`src/rtl/id_ex_forward_if.sv`:
```
// ID/EX stage bus: decoded instruction in, forwarding sources in, EX operands and controls out.
interface id_ex_forward_if #(
   parameter int unsigned WIDTH   = 32,
   parameter int unsigned REGBITS = 5
);
   logic               id_valid;
   logic [REGBITS-1:0] id_rs;
   logic [REGBITS-1:0] id_rt;
   logic [REGBITS-1:0] id_rd;
   logic [WIDTH-1:0]   id_rd1;
   logic [WIDTH-1:0]   id_rd2;
   logic [WIDTH-1:0]   id_imm;
   logic [2:0]         id_alucontrol;
   logic               id_alusrc;
   logic               id_regdst;
   logic               id_regwrite;
   logic               id_memtoreg;
   logic               id_memwrite;
   logic               flush_ex;
   logic               mem_regwrite;
   logic [REGBITS-1:0] mem_writereg;
   logic [WIDTH-1:0]   mem_aluresult;
   logic               wb_regwrite;
   logic [REGBITS-1:0] wb_writereg;
   logic [WIDTH-1:0]   wb_result;
   logic               stall_id;
   logic               ex_valid;
   logic               ex_regwrite;
   logic               ex_memtoreg;
   logic               ex_memwrite;
   logic [2:0]         ex_alucontrol;
   logic               ex_addsub;
   logic [REGBITS-1:0] ex_writereg;
   logic [WIDTH-1:0]   ex_srca;
   logic [WIDTH-1:0]   ex_srcb;
   logic [WIDTH-1:0]   ex_writedata;

   modport master (
      output id_valid, id_rs, id_rt, id_rd, id_rd1, id_rd2, id_imm, id_alucontrol,
             id_alusrc, id_regdst, id_regwrite, id_memtoreg, id_memwrite, flush_ex,
             mem_regwrite, mem_writereg, mem_aluresult, wb_regwrite, wb_writereg, wb_result,
      input  stall_id, ex_valid, ex_regwrite, ex_memtoreg, ex_memwrite, ex_alucontrol,
             ex_addsub, ex_writereg, ex_srca, ex_srcb, ex_writedata
   );

   modport slave (
      input  id_valid, id_rs, id_rt, id_rd, id_rd1, id_rd2, id_imm, id_alucontrol,
             id_alusrc, id_regdst, id_regwrite, id_memtoreg, id_memwrite, flush_ex,
             mem_regwrite, mem_writereg, mem_aluresult, wb_regwrite, wb_writereg, wb_result,
      output stall_id, ex_valid, ex_regwrite, ex_memtoreg, ex_memwrite, ex_alucontrol,
             ex_addsub, ex_writereg, ex_srca, ex_srcb, ex_writedata
   );
endinterface

```
`src/rtl/id_ex_forward.sv`:
```
// Execute-entry stage: ID/EX pipeline register, MEM/WB operand forwarding,
// load-use stall detection and bubble insertion for stalls and flushes.
module id_ex_forward #(
   parameter int unsigned WIDTH   = 32,
   parameter int unsigned REGBITS = 5
) (
   input logic             clk,
   input logic             reset_n,
   id_ex_forward_if.slave  bus
);

   logic               valid_q, valid_d;
   logic [REGBITS-1:0] rs_q, rs_d, rt_q, rt_d, rd_q, rd_d;
   logic [WIDTH-1:0]   rd1_q, rd1_d, rd2_q, rd2_d, imm_q, imm_d;
   logic [2:0]         alucontrol_q, alucontrol_d;
   logic               alusrc_q, alusrc_d, regdst_q, regdst_d;
   logic               regwrite_q, regwrite_d, memtoreg_q, memtoreg_d, memwrite_q, memwrite_d;

   logic [REGBITS-1:0] writereg;
   logic               load_use;
   logic               stall;
   logic [WIDTH-1:0]   fwd_a, fwd_b;

   assign writereg = regdst_q ? rd_q : rt_q;

   // Conservative load-use check: rt is compared even when it is a destination.
   assign load_use = bus.id_valid & valid_q & memtoreg_q & (writereg != '0) &
                     ((writereg == bus.id_rs) | (writereg == bus.id_rt));
   assign stall    = load_use & ~bus.flush_ex;

   // Next stage contents: a bubble on flush or stall, otherwise the ID instruction.
   always_comb begin
      valid_d      = 1'b0;
      rs_d         = '0;
      rt_d         = '0;
      rd_d         = '0;
      rd1_d        = '0;
      rd2_d        = '0;
      imm_d        = '0;
      alucontrol_d = 3'b000;
      alusrc_d     = 1'b0;
      regdst_d     = 1'b0;
      regwrite_d   = 1'b0;
      memtoreg_d   = 1'b0;
      memwrite_d   = 1'b0;
      if (!bus.flush_ex && !stall) begin
         valid_d      = bus.id_valid;
         rs_d         = bus.id_rs;
         rt_d         = bus.id_rt;
         rd_d         = bus.id_rd;
         rd1_d        = bus.id_rd1;
         rd2_d        = bus.id_rd2;
         imm_d        = bus.id_imm;
         alucontrol_d = bus.id_alucontrol;
         alusrc_d     = bus.id_alusrc;
         regdst_d     = bus.id_regdst;
         regwrite_d   = bus.id_regwrite & bus.id_valid;
         memtoreg_d   = bus.id_memtoreg;
         memwrite_d   = bus.id_memwrite & bus.id_valid;
      end
   end

   // ID/EX stage register with synchronous active-low reset.
   always_ff @(posedge clk) begin
      if (!reset_n) begin
         valid_q      <= 1'b0;
         rs_q         <= '0;
         rt_q         <= '0;
         rd_q         <= '0;
         rd1_q        <= '0;
         rd2_q        <= '0;
         imm_q        <= '0;
         alucontrol_q <= 3'b000;
         alusrc_q     <= 1'b0;
         regdst_q     <= 1'b0;
         regwrite_q   <= 1'b0;
         memtoreg_q   <= 1'b0;
         memwrite_q   <= 1'b0;
      end else begin
         valid_q      <= valid_d;
         rs_q         <= rs_d;
         rt_q         <= rt_d;
         rd_q         <= rd_d;
         rd1_q        <= rd1_d;
         rd2_q        <= rd2_d;
         imm_q        <= imm_d;
         alucontrol_q <= alucontrol_d;
         alusrc_q     <= alusrc_d;
         regdst_q     <= regdst_d;
         regwrite_q   <= regwrite_d;
         memtoreg_q   <= memtoreg_d;
         memwrite_q   <= memwrite_d;
      end
   end

   // Operand A forwarding: MEM beats WB, $0 never forwarded.
   always_comb begin
      fwd_a = rd1_q;
      if (bus.mem_regwrite && (bus.mem_writereg != '0) && (bus.mem_writereg == rs_q))
         fwd_a = bus.mem_aluresult;
      else if (bus.wb_regwrite && (bus.wb_writereg != '0) && (bus.wb_writereg == rs_q))
         fwd_a = bus.wb_result;
   end

   // Operand B forwarding, same rule against rt.
   always_comb begin
      fwd_b = rd2_q;
      if (bus.mem_regwrite && (bus.mem_writereg != '0) && (bus.mem_writereg == rt_q))
         fwd_b = bus.mem_aluresult;
      else if (bus.wb_regwrite && (bus.wb_writereg != '0) && (bus.wb_writereg == rt_q))
         fwd_b = bus.wb_result;
   end

   assign bus.stall_id      = stall;
   assign bus.ex_valid      = valid_q;
   assign bus.ex_regwrite   = regwrite_q;
   assign bus.ex_memtoreg   = memtoreg_q;
   assign bus.ex_memwrite   = memwrite_q;
   assign bus.ex_alucontrol = alucontrol_q;
   assign bus.ex_addsub     = alucontrol_q[2] & alucontrol_q[1];
   assign bus.ex_writereg   = writereg;
   assign bus.ex_srca       = fwd_a;
   assign bus.ex_writedata  = fwd_b;
   assign bus.ex_srcb       = alusrc_q ? imm_q : fwd_b;

endmodule

```
`src/flat_wrapper.sv`:
```
// flat-port wrapper written by rule: the top's interface ports become plain ports
module id_ex_forward_flat 
#(
   parameter int unsigned WIDTH   = 32,
   parameter int unsigned REGBITS = 5
)
  (clk, reset_n, bus_id_valid, bus_id_rs, bus_id_rt, bus_id_rd, bus_id_rd1, bus_id_rd2, bus_id_imm, bus_id_alucontrol, bus_id_alusrc, bus_id_regdst, bus_id_regwrite, bus_id_memtoreg, bus_id_memwrite, bus_flush_ex, bus_mem_regwrite, bus_mem_writereg, bus_mem_aluresult, bus_wb_regwrite, bus_wb_writereg, bus_wb_result, bus_stall_id, bus_ex_valid, bus_ex_regwrite, bus_ex_memtoreg, bus_ex_memwrite, bus_ex_alucontrol, bus_ex_addsub, bus_ex_writereg, bus_ex_srca, bus_ex_srcb, bus_ex_writedata);
  id_ex_forward_if #(.WIDTH(WIDTH), .REGBITS(REGBITS)) bus_i ();
  input logic clk;
  input logic reset_n;
  input wire logic [$bits(bus_i.id_valid)-1:0] bus_id_valid;
  input wire logic [$bits(bus_i.id_rs)-1:0] bus_id_rs;
  input wire logic [$bits(bus_i.id_rt)-1:0] bus_id_rt;
  input wire logic [$bits(bus_i.id_rd)-1:0] bus_id_rd;
  input wire logic [$bits(bus_i.id_rd1)-1:0] bus_id_rd1;
  input wire logic [$bits(bus_i.id_rd2)-1:0] bus_id_rd2;
  input wire logic [$bits(bus_i.id_imm)-1:0] bus_id_imm;
  input wire logic [$bits(bus_i.id_alucontrol)-1:0] bus_id_alucontrol;
  input wire logic [$bits(bus_i.id_alusrc)-1:0] bus_id_alusrc;
  input wire logic [$bits(bus_i.id_regdst)-1:0] bus_id_regdst;
  input wire logic [$bits(bus_i.id_regwrite)-1:0] bus_id_regwrite;
  input wire logic [$bits(bus_i.id_memtoreg)-1:0] bus_id_memtoreg;
  input wire logic [$bits(bus_i.id_memwrite)-1:0] bus_id_memwrite;
  input wire logic [$bits(bus_i.flush_ex)-1:0] bus_flush_ex;
  input wire logic [$bits(bus_i.mem_regwrite)-1:0] bus_mem_regwrite;
  input wire logic [$bits(bus_i.mem_writereg)-1:0] bus_mem_writereg;
  input wire logic [$bits(bus_i.mem_aluresult)-1:0] bus_mem_aluresult;
  input wire logic [$bits(bus_i.wb_regwrite)-1:0] bus_wb_regwrite;
  input wire logic [$bits(bus_i.wb_writereg)-1:0] bus_wb_writereg;
  input wire logic [$bits(bus_i.wb_result)-1:0] bus_wb_result;
  output wire logic [$bits(bus_i.stall_id)-1:0] bus_stall_id;
  output wire logic [$bits(bus_i.ex_valid)-1:0] bus_ex_valid;
  output wire logic [$bits(bus_i.ex_regwrite)-1:0] bus_ex_regwrite;
  output wire logic [$bits(bus_i.ex_memtoreg)-1:0] bus_ex_memtoreg;
  output wire logic [$bits(bus_i.ex_memwrite)-1:0] bus_ex_memwrite;
  output wire logic [$bits(bus_i.ex_alucontrol)-1:0] bus_ex_alucontrol;
  output wire logic [$bits(bus_i.ex_addsub)-1:0] bus_ex_addsub;
  output wire logic [$bits(bus_i.ex_writereg)-1:0] bus_ex_writereg;
  output wire logic [$bits(bus_i.ex_srca)-1:0] bus_ex_srca;
  output wire logic [$bits(bus_i.ex_srcb)-1:0] bus_ex_srcb;
  output wire logic [$bits(bus_i.ex_writedata)-1:0] bus_ex_writedata;
  assign bus_i.id_valid = bus_id_valid;
  assign bus_i.id_rs = bus_id_rs;
  assign bus_i.id_rt = bus_id_rt;
  assign bus_i.id_rd = bus_id_rd;
  assign bus_i.id_rd1 = bus_id_rd1;
  assign bus_i.id_rd2 = bus_id_rd2;
  assign bus_i.id_imm = bus_id_imm;
  assign bus_i.id_alucontrol = bus_id_alucontrol;
  assign bus_i.id_alusrc = bus_id_alusrc;
  assign bus_i.id_regdst = bus_id_regdst;
  assign bus_i.id_regwrite = bus_id_regwrite;
  assign bus_i.id_memtoreg = bus_id_memtoreg;
  assign bus_i.id_memwrite = bus_id_memwrite;
  assign bus_i.flush_ex = bus_flush_ex;
  assign bus_i.mem_regwrite = bus_mem_regwrite;
  assign bus_i.mem_writereg = bus_mem_writereg;
  assign bus_i.mem_aluresult = bus_mem_aluresult;
  assign bus_i.wb_regwrite = bus_wb_regwrite;
  assign bus_i.wb_writereg = bus_wb_writereg;
  assign bus_i.wb_result = bus_wb_result;
  assign bus_stall_id = bus_i.stall_id;
  assign bus_ex_valid = bus_i.ex_valid;
  assign bus_ex_regwrite = bus_i.ex_regwrite;
  assign bus_ex_memtoreg = bus_i.ex_memtoreg;
  assign bus_ex_memwrite = bus_i.ex_memwrite;
  assign bus_ex_alucontrol = bus_i.ex_alucontrol;
  assign bus_ex_addsub = bus_i.ex_addsub;
  assign bus_ex_writereg = bus_i.ex_writereg;
  assign bus_ex_srca = bus_i.ex_srca;
  assign bus_ex_srcb = bus_i.ex_srcb;
  assign bus_ex_writedata = bus_i.ex_writedata;
  id_ex_forward #(.WIDTH(WIDTH), .REGBITS(REGBITS)) u_core (.clk(clk), .reset_n(reset_n), .bus(bus_i));
endmodule
```
`config.mk`:
```
export PLATFORM = asap7
export DESIGN_NAME = id_ex_forward_flat
export DESIGN_NICKNAME = d
export VERILOG_FILES = /design/src/rtl/id_ex_forward_if.sv /design/src/rtl/id_ex_forward.sv /design/src/flat_wrapper.sv
export SDC_FILE = /design/constraint.sdc
export NUM_CORES = 1
export LEC_CHECK = 0
export BUFFER_PORTS_ARGS = -buffer_cell BUFx2_ASAP7_75t_R
export CORE_AREA = 2.5 2.5 15.7 15.9
export CORNER = TC
export DETAILED_ROUTE_END_ITERATION = 6
export DIE_AREA = 0 0 18.2 18.4
export GPL_TIMING_DRIVEN = 1
export PLACE_DENSITY = 0.89
export SLEW_MARGIN = 15
export SYNTH_ARGS = -nofsm -noshare
export SYNTH_HDL_FRONTEND = slang
export SYNTH_SLANG_ARGS = --single-unit
```
`constraint.sdc`:
```
# times in ps, capacitances in fF
create_clock -name clk -period 955 [get_ports clk]
set_input_delay 191 -clock clk [delete_from_list [all_inputs] [get_ports clk]]
set_output_delay 191 -clock clk [all_outputs]
set_load 2 [all_outputs]
```
==> flow_metrics.py <==
metrics = {
    "clock_network": {
        "cts_post_setup_buffers_inserted": 0,
        "clk_latency_ps": 83,
        "clkTransAtPathRegs_ps": 14,
        "cts_htree_levels": 4,
        "cts_hold_buf": 0,
        "clk_path_buf_depth": 2,
        "clock-sinks": 120,
        "numCtsBuffers": 17,
        "ctsResizeCount": 0,
        "cts_tree": "built",
        "root_buffer": "BUFx4",
    },
    "worst_setup_path": {
        "setup.worst_path.class": "in2out",
        "regToRegSetupSlack_ps": 471,
        "start_kind": "input port",
        "worstPathArrival_ps": 557,
        "r2r-start": "u_core.regdst_q$_SDFF_PN0_",
        "crit_start": "bus_wb_writereg[1]",
        "end_kind": "output pin",
        "crit_fanout": 33,
        "worstPathRequired_ps": 764,
        "r2r_cells": 7,
        "cp-endpoint": "bus_ex_srcb[6]",
        "timing.rr.end": "u_core.rd1_q[13]$_SDFF_PN0_",
    },
    "floorplan": {
        "chipHeight_um": 18.40,
        "die_w_um": 18.20,
        "coreArea_um2": 170.1,
        "dieArea_um2": 334.9,
        "pin_count": 309,
        "start_util_pct": 53.70,
        "num_rows": 48,
    },
    "sta": {
        "relSlewSlack_pct": 21.59,
        "fin_crit_sh_pct": 78.29,
        "post-route-min-period_ps": 747.6,
        "final.setup.tns_ps": 0,
        "setup_ws_ps": 207.4,
        "fmax_mhz": 1338,
        "tightest_slew_ps": 250.9,
        "fin_skew_ps": 5.182,
        "setup_viol": 0,
        "slew_violations": 0,
        "rsz0062_at_grt": "no",
        "finalHoldViolCount": 0,
    },
    "global_routing": {
        "grt_busiest_layer": "M2",
        "grt_pass1_wl_um": 4212,
        "grtUsagem4_pct": 8.029,
        "use_m2_pct": 18.59,
        "grt-ovfl-total": 0,
        "grt_max_degree": 72,
        "grt_use_m3_pct": 17.13,
        "grt_use_total_pct": 10.35,
        "grt_pass1_vias": 7054,
    },
    "logic_synthesis": {
        "netlist_instances": 674,
        "yosys-top-cells-count": "DFFHQNx1 (120), AND3x2 (90), OA21x2 (71), NOR2x1 (65), AO221x1 (64)",
        "ys_ff_latch": 120,
        "synth_fp_nets": 873,
        "syn_avg_cell_area_um2": 0.1355,
        "yosys-top-cells-area": "DFFHQNx1 (38%), AO221x1 (10%), AND3x2 (10%)",
        "ys.flop_type": "DFFHQNx1",
        "yosys_warnings": 1,
        "ys_seq_area_share_pct": 38.31,
        "synth_top_area_cell": "DFFHQNx1",
        "synth_area_um2": 91.33,
        "synth.most_common_cell": "DFFHQNx1",
        "ys_types": 21,
        "async_reset_ff_share_pct": 0,
        "synth_top_area_share_pct": 38.31,
    },
    "routing": {
        "drc_errors": 0,
        "vias_per_cell": 7.337,
        "drtIter0Drc": 263,
        "vias": 7697,
        "ant_nets": 0,
        "drtPass1Iterations": 4,
        "totalWireLength_um": 2974,
        "wl_per_cell_um": 2.835,
    },
    "placed_design": {
        "place_congestion": 0.5815,
        "dpl_worst_slack_ps": 216.0,
        "port_buffers": 308,
        "hpwl_um": 2351,
        "placed_area_um2": 109.9,
    },
    "layout": {
        "areaGrowthSynthToFinish_pct": 27.36,
        "antenna_cells": 0,
        "num-fill-cells": 831,
        "stdcell_area_um2": 116.3,
        "layout-drive-gt1-share_pct": 60.44,
        "final_nets": 1139,
    },
    "flow_run": {
        "maxCapViolations": 0,
    },
    "hold_path": {
        "hp-class": "in2reg",
    },
    "power_and_ir_drop": {
        "peakVddDrop_mv": 1.687,
        "finalPower_uw": 427.9,
        "leakagePower_nw": 107.8,
        "p_per_area_nw_per_um2": 3678,
    },
    "run_status": {
        "status": "finished clean",
    },
}
where the power goes:
| part | switching [mW] | internal (mW) |
|---|---|---|
| Sequential | 0.00334 | 0.155 |
| Clock | 0.0645 | 0.133 |
| Combinational | 0.0299 | 0.0418 |
worst max-delay path, cell delays in order:
cell and delay, ps:
BUFx2 20, XOR2x2 67, AND5x1 51, NAND2x1 93, AO221x1 59, OA21x2 26, AO21x1 19, BUFx2 23
through the flow:
| stage | instances | hold slack [ps] | util, % |
|---|---|---|---|
| floorplan | 674 | 151.1 | - |
| global placement | 1017 | 183.1 | 64.64 |
| detailed placement | 1017 | 184.7 | 64.64 |
| CTS | 1049 | 120.3 | 68.40 |
| global route | 1049 | 117.7 | 68.40 |
| finish | 1049 | 123.0 | 68.40 |
kinds of logic (layout without fill, tap and decap cells):
logic type      count (synthesis)  after routing  share of synthesized area [%]
buf+inv                       115            394                          10.27
xor+xnor                       30             30                          5.268
flops                         120            120                          38.31
compound gates                168            168                          21.33
simple gates                  241            241                          24.82
worst min-delay path by stage:
stage,startpoint,end,depth (start not counted)
6_report,bus_id_alusrc,u_core.alusrc_q$_SDFF_PN0_,2
2_1_floorplan,u_core.bus.ex_valid$_SDFF_PN0_,u_core.bus.ex_regwrite$_SDFF_PN0_,6
3_5_place_dp,u_core.bus.ex_valid$_SDFF_PN0_,u_core.imm_q[0]$_SDFF_PN0_,6
3_3_place_gp,u_core.bus.ex_memtoreg$_SDFF_PN0_,u_core.imm_q[1]$_SDFF_PN0_,6
5_1_grt,bus_id_imm[15],u_core.imm_q[15]$_SDFF_PN0_,2
4_1_cts,bus_id_alusrc,u_core.alusrc_q$_SDFF_PN0_,2
final cells by class:
cell class | count | area (um^2) | share of cell area [%]
clock buffer | 27 | 5.992 | 5.152
clock inverter | 5 | 0.3937 | 0.3384
inverter | 46 | 2.012 | 1.730
multi-input combinational | 439 | 46.96 | 40.37
sequential | 120 | 35.01 | 30.10
tap | 96 | 2.799 | 2.407
timing repair buffer | 316 | 23.15 | 19.90
state kept, by name (all words and copies together) (netlist names):
| register | cells |
|---|---|
| u_core.alusrc_q | 1 |
| u_core.bus.ex_memwrite | 1 |
| u_core.bus.ex_regwrite | 1 |
| u_core.rd1_q | 32 |
| u_core.bus.ex_memtoreg | 1 |
| u_core.imm_q | 32 |
| u_core.rt_q | 5 |
| u_core.bus.ex_valid | 1 |
| u_core.regdst_q | 1 |
| u_core.rd_q | 5 |
| u_core.rs_q | 5 |
| u_core.bus.ex_alucontrol | 3 |
| u_core.rd2_q | 32 |
layout by cell type (no fill, tap or decap):
cell,instances
AND2x2,35
BUFx24,4
OR4x1,2
AND5x1,4
NAND2x1,9
BUFx2,308
DFFHQNx2,1
BUFx4f,4
AO21x2,1
AO221x1,64
BUFx4,1
NOR2x1,65
AND3x2,90
DFFHQNx1,119
OA21x2,71
INVx5,1
OR5x1,3
AND4x1,3
BUFx3,8
INVx3,4
AND3x1,30
INVx1,46
XOR2x2,30
AO21x1,32
BUFx10,18
per-layer routing:
| layer | vias to the layer above | wire (um) |
|---|---|---|
| M7 | - | 0 |
| M6 | 0 | 0 |
| M5 | 0 | 384 |
| M4 | 213 | 565 |
| M3 | 782 | 1167 |
| M2 | 3805 | 855 |
| M1 | 2897 | - |
Power figures use the tool's default switching activity.
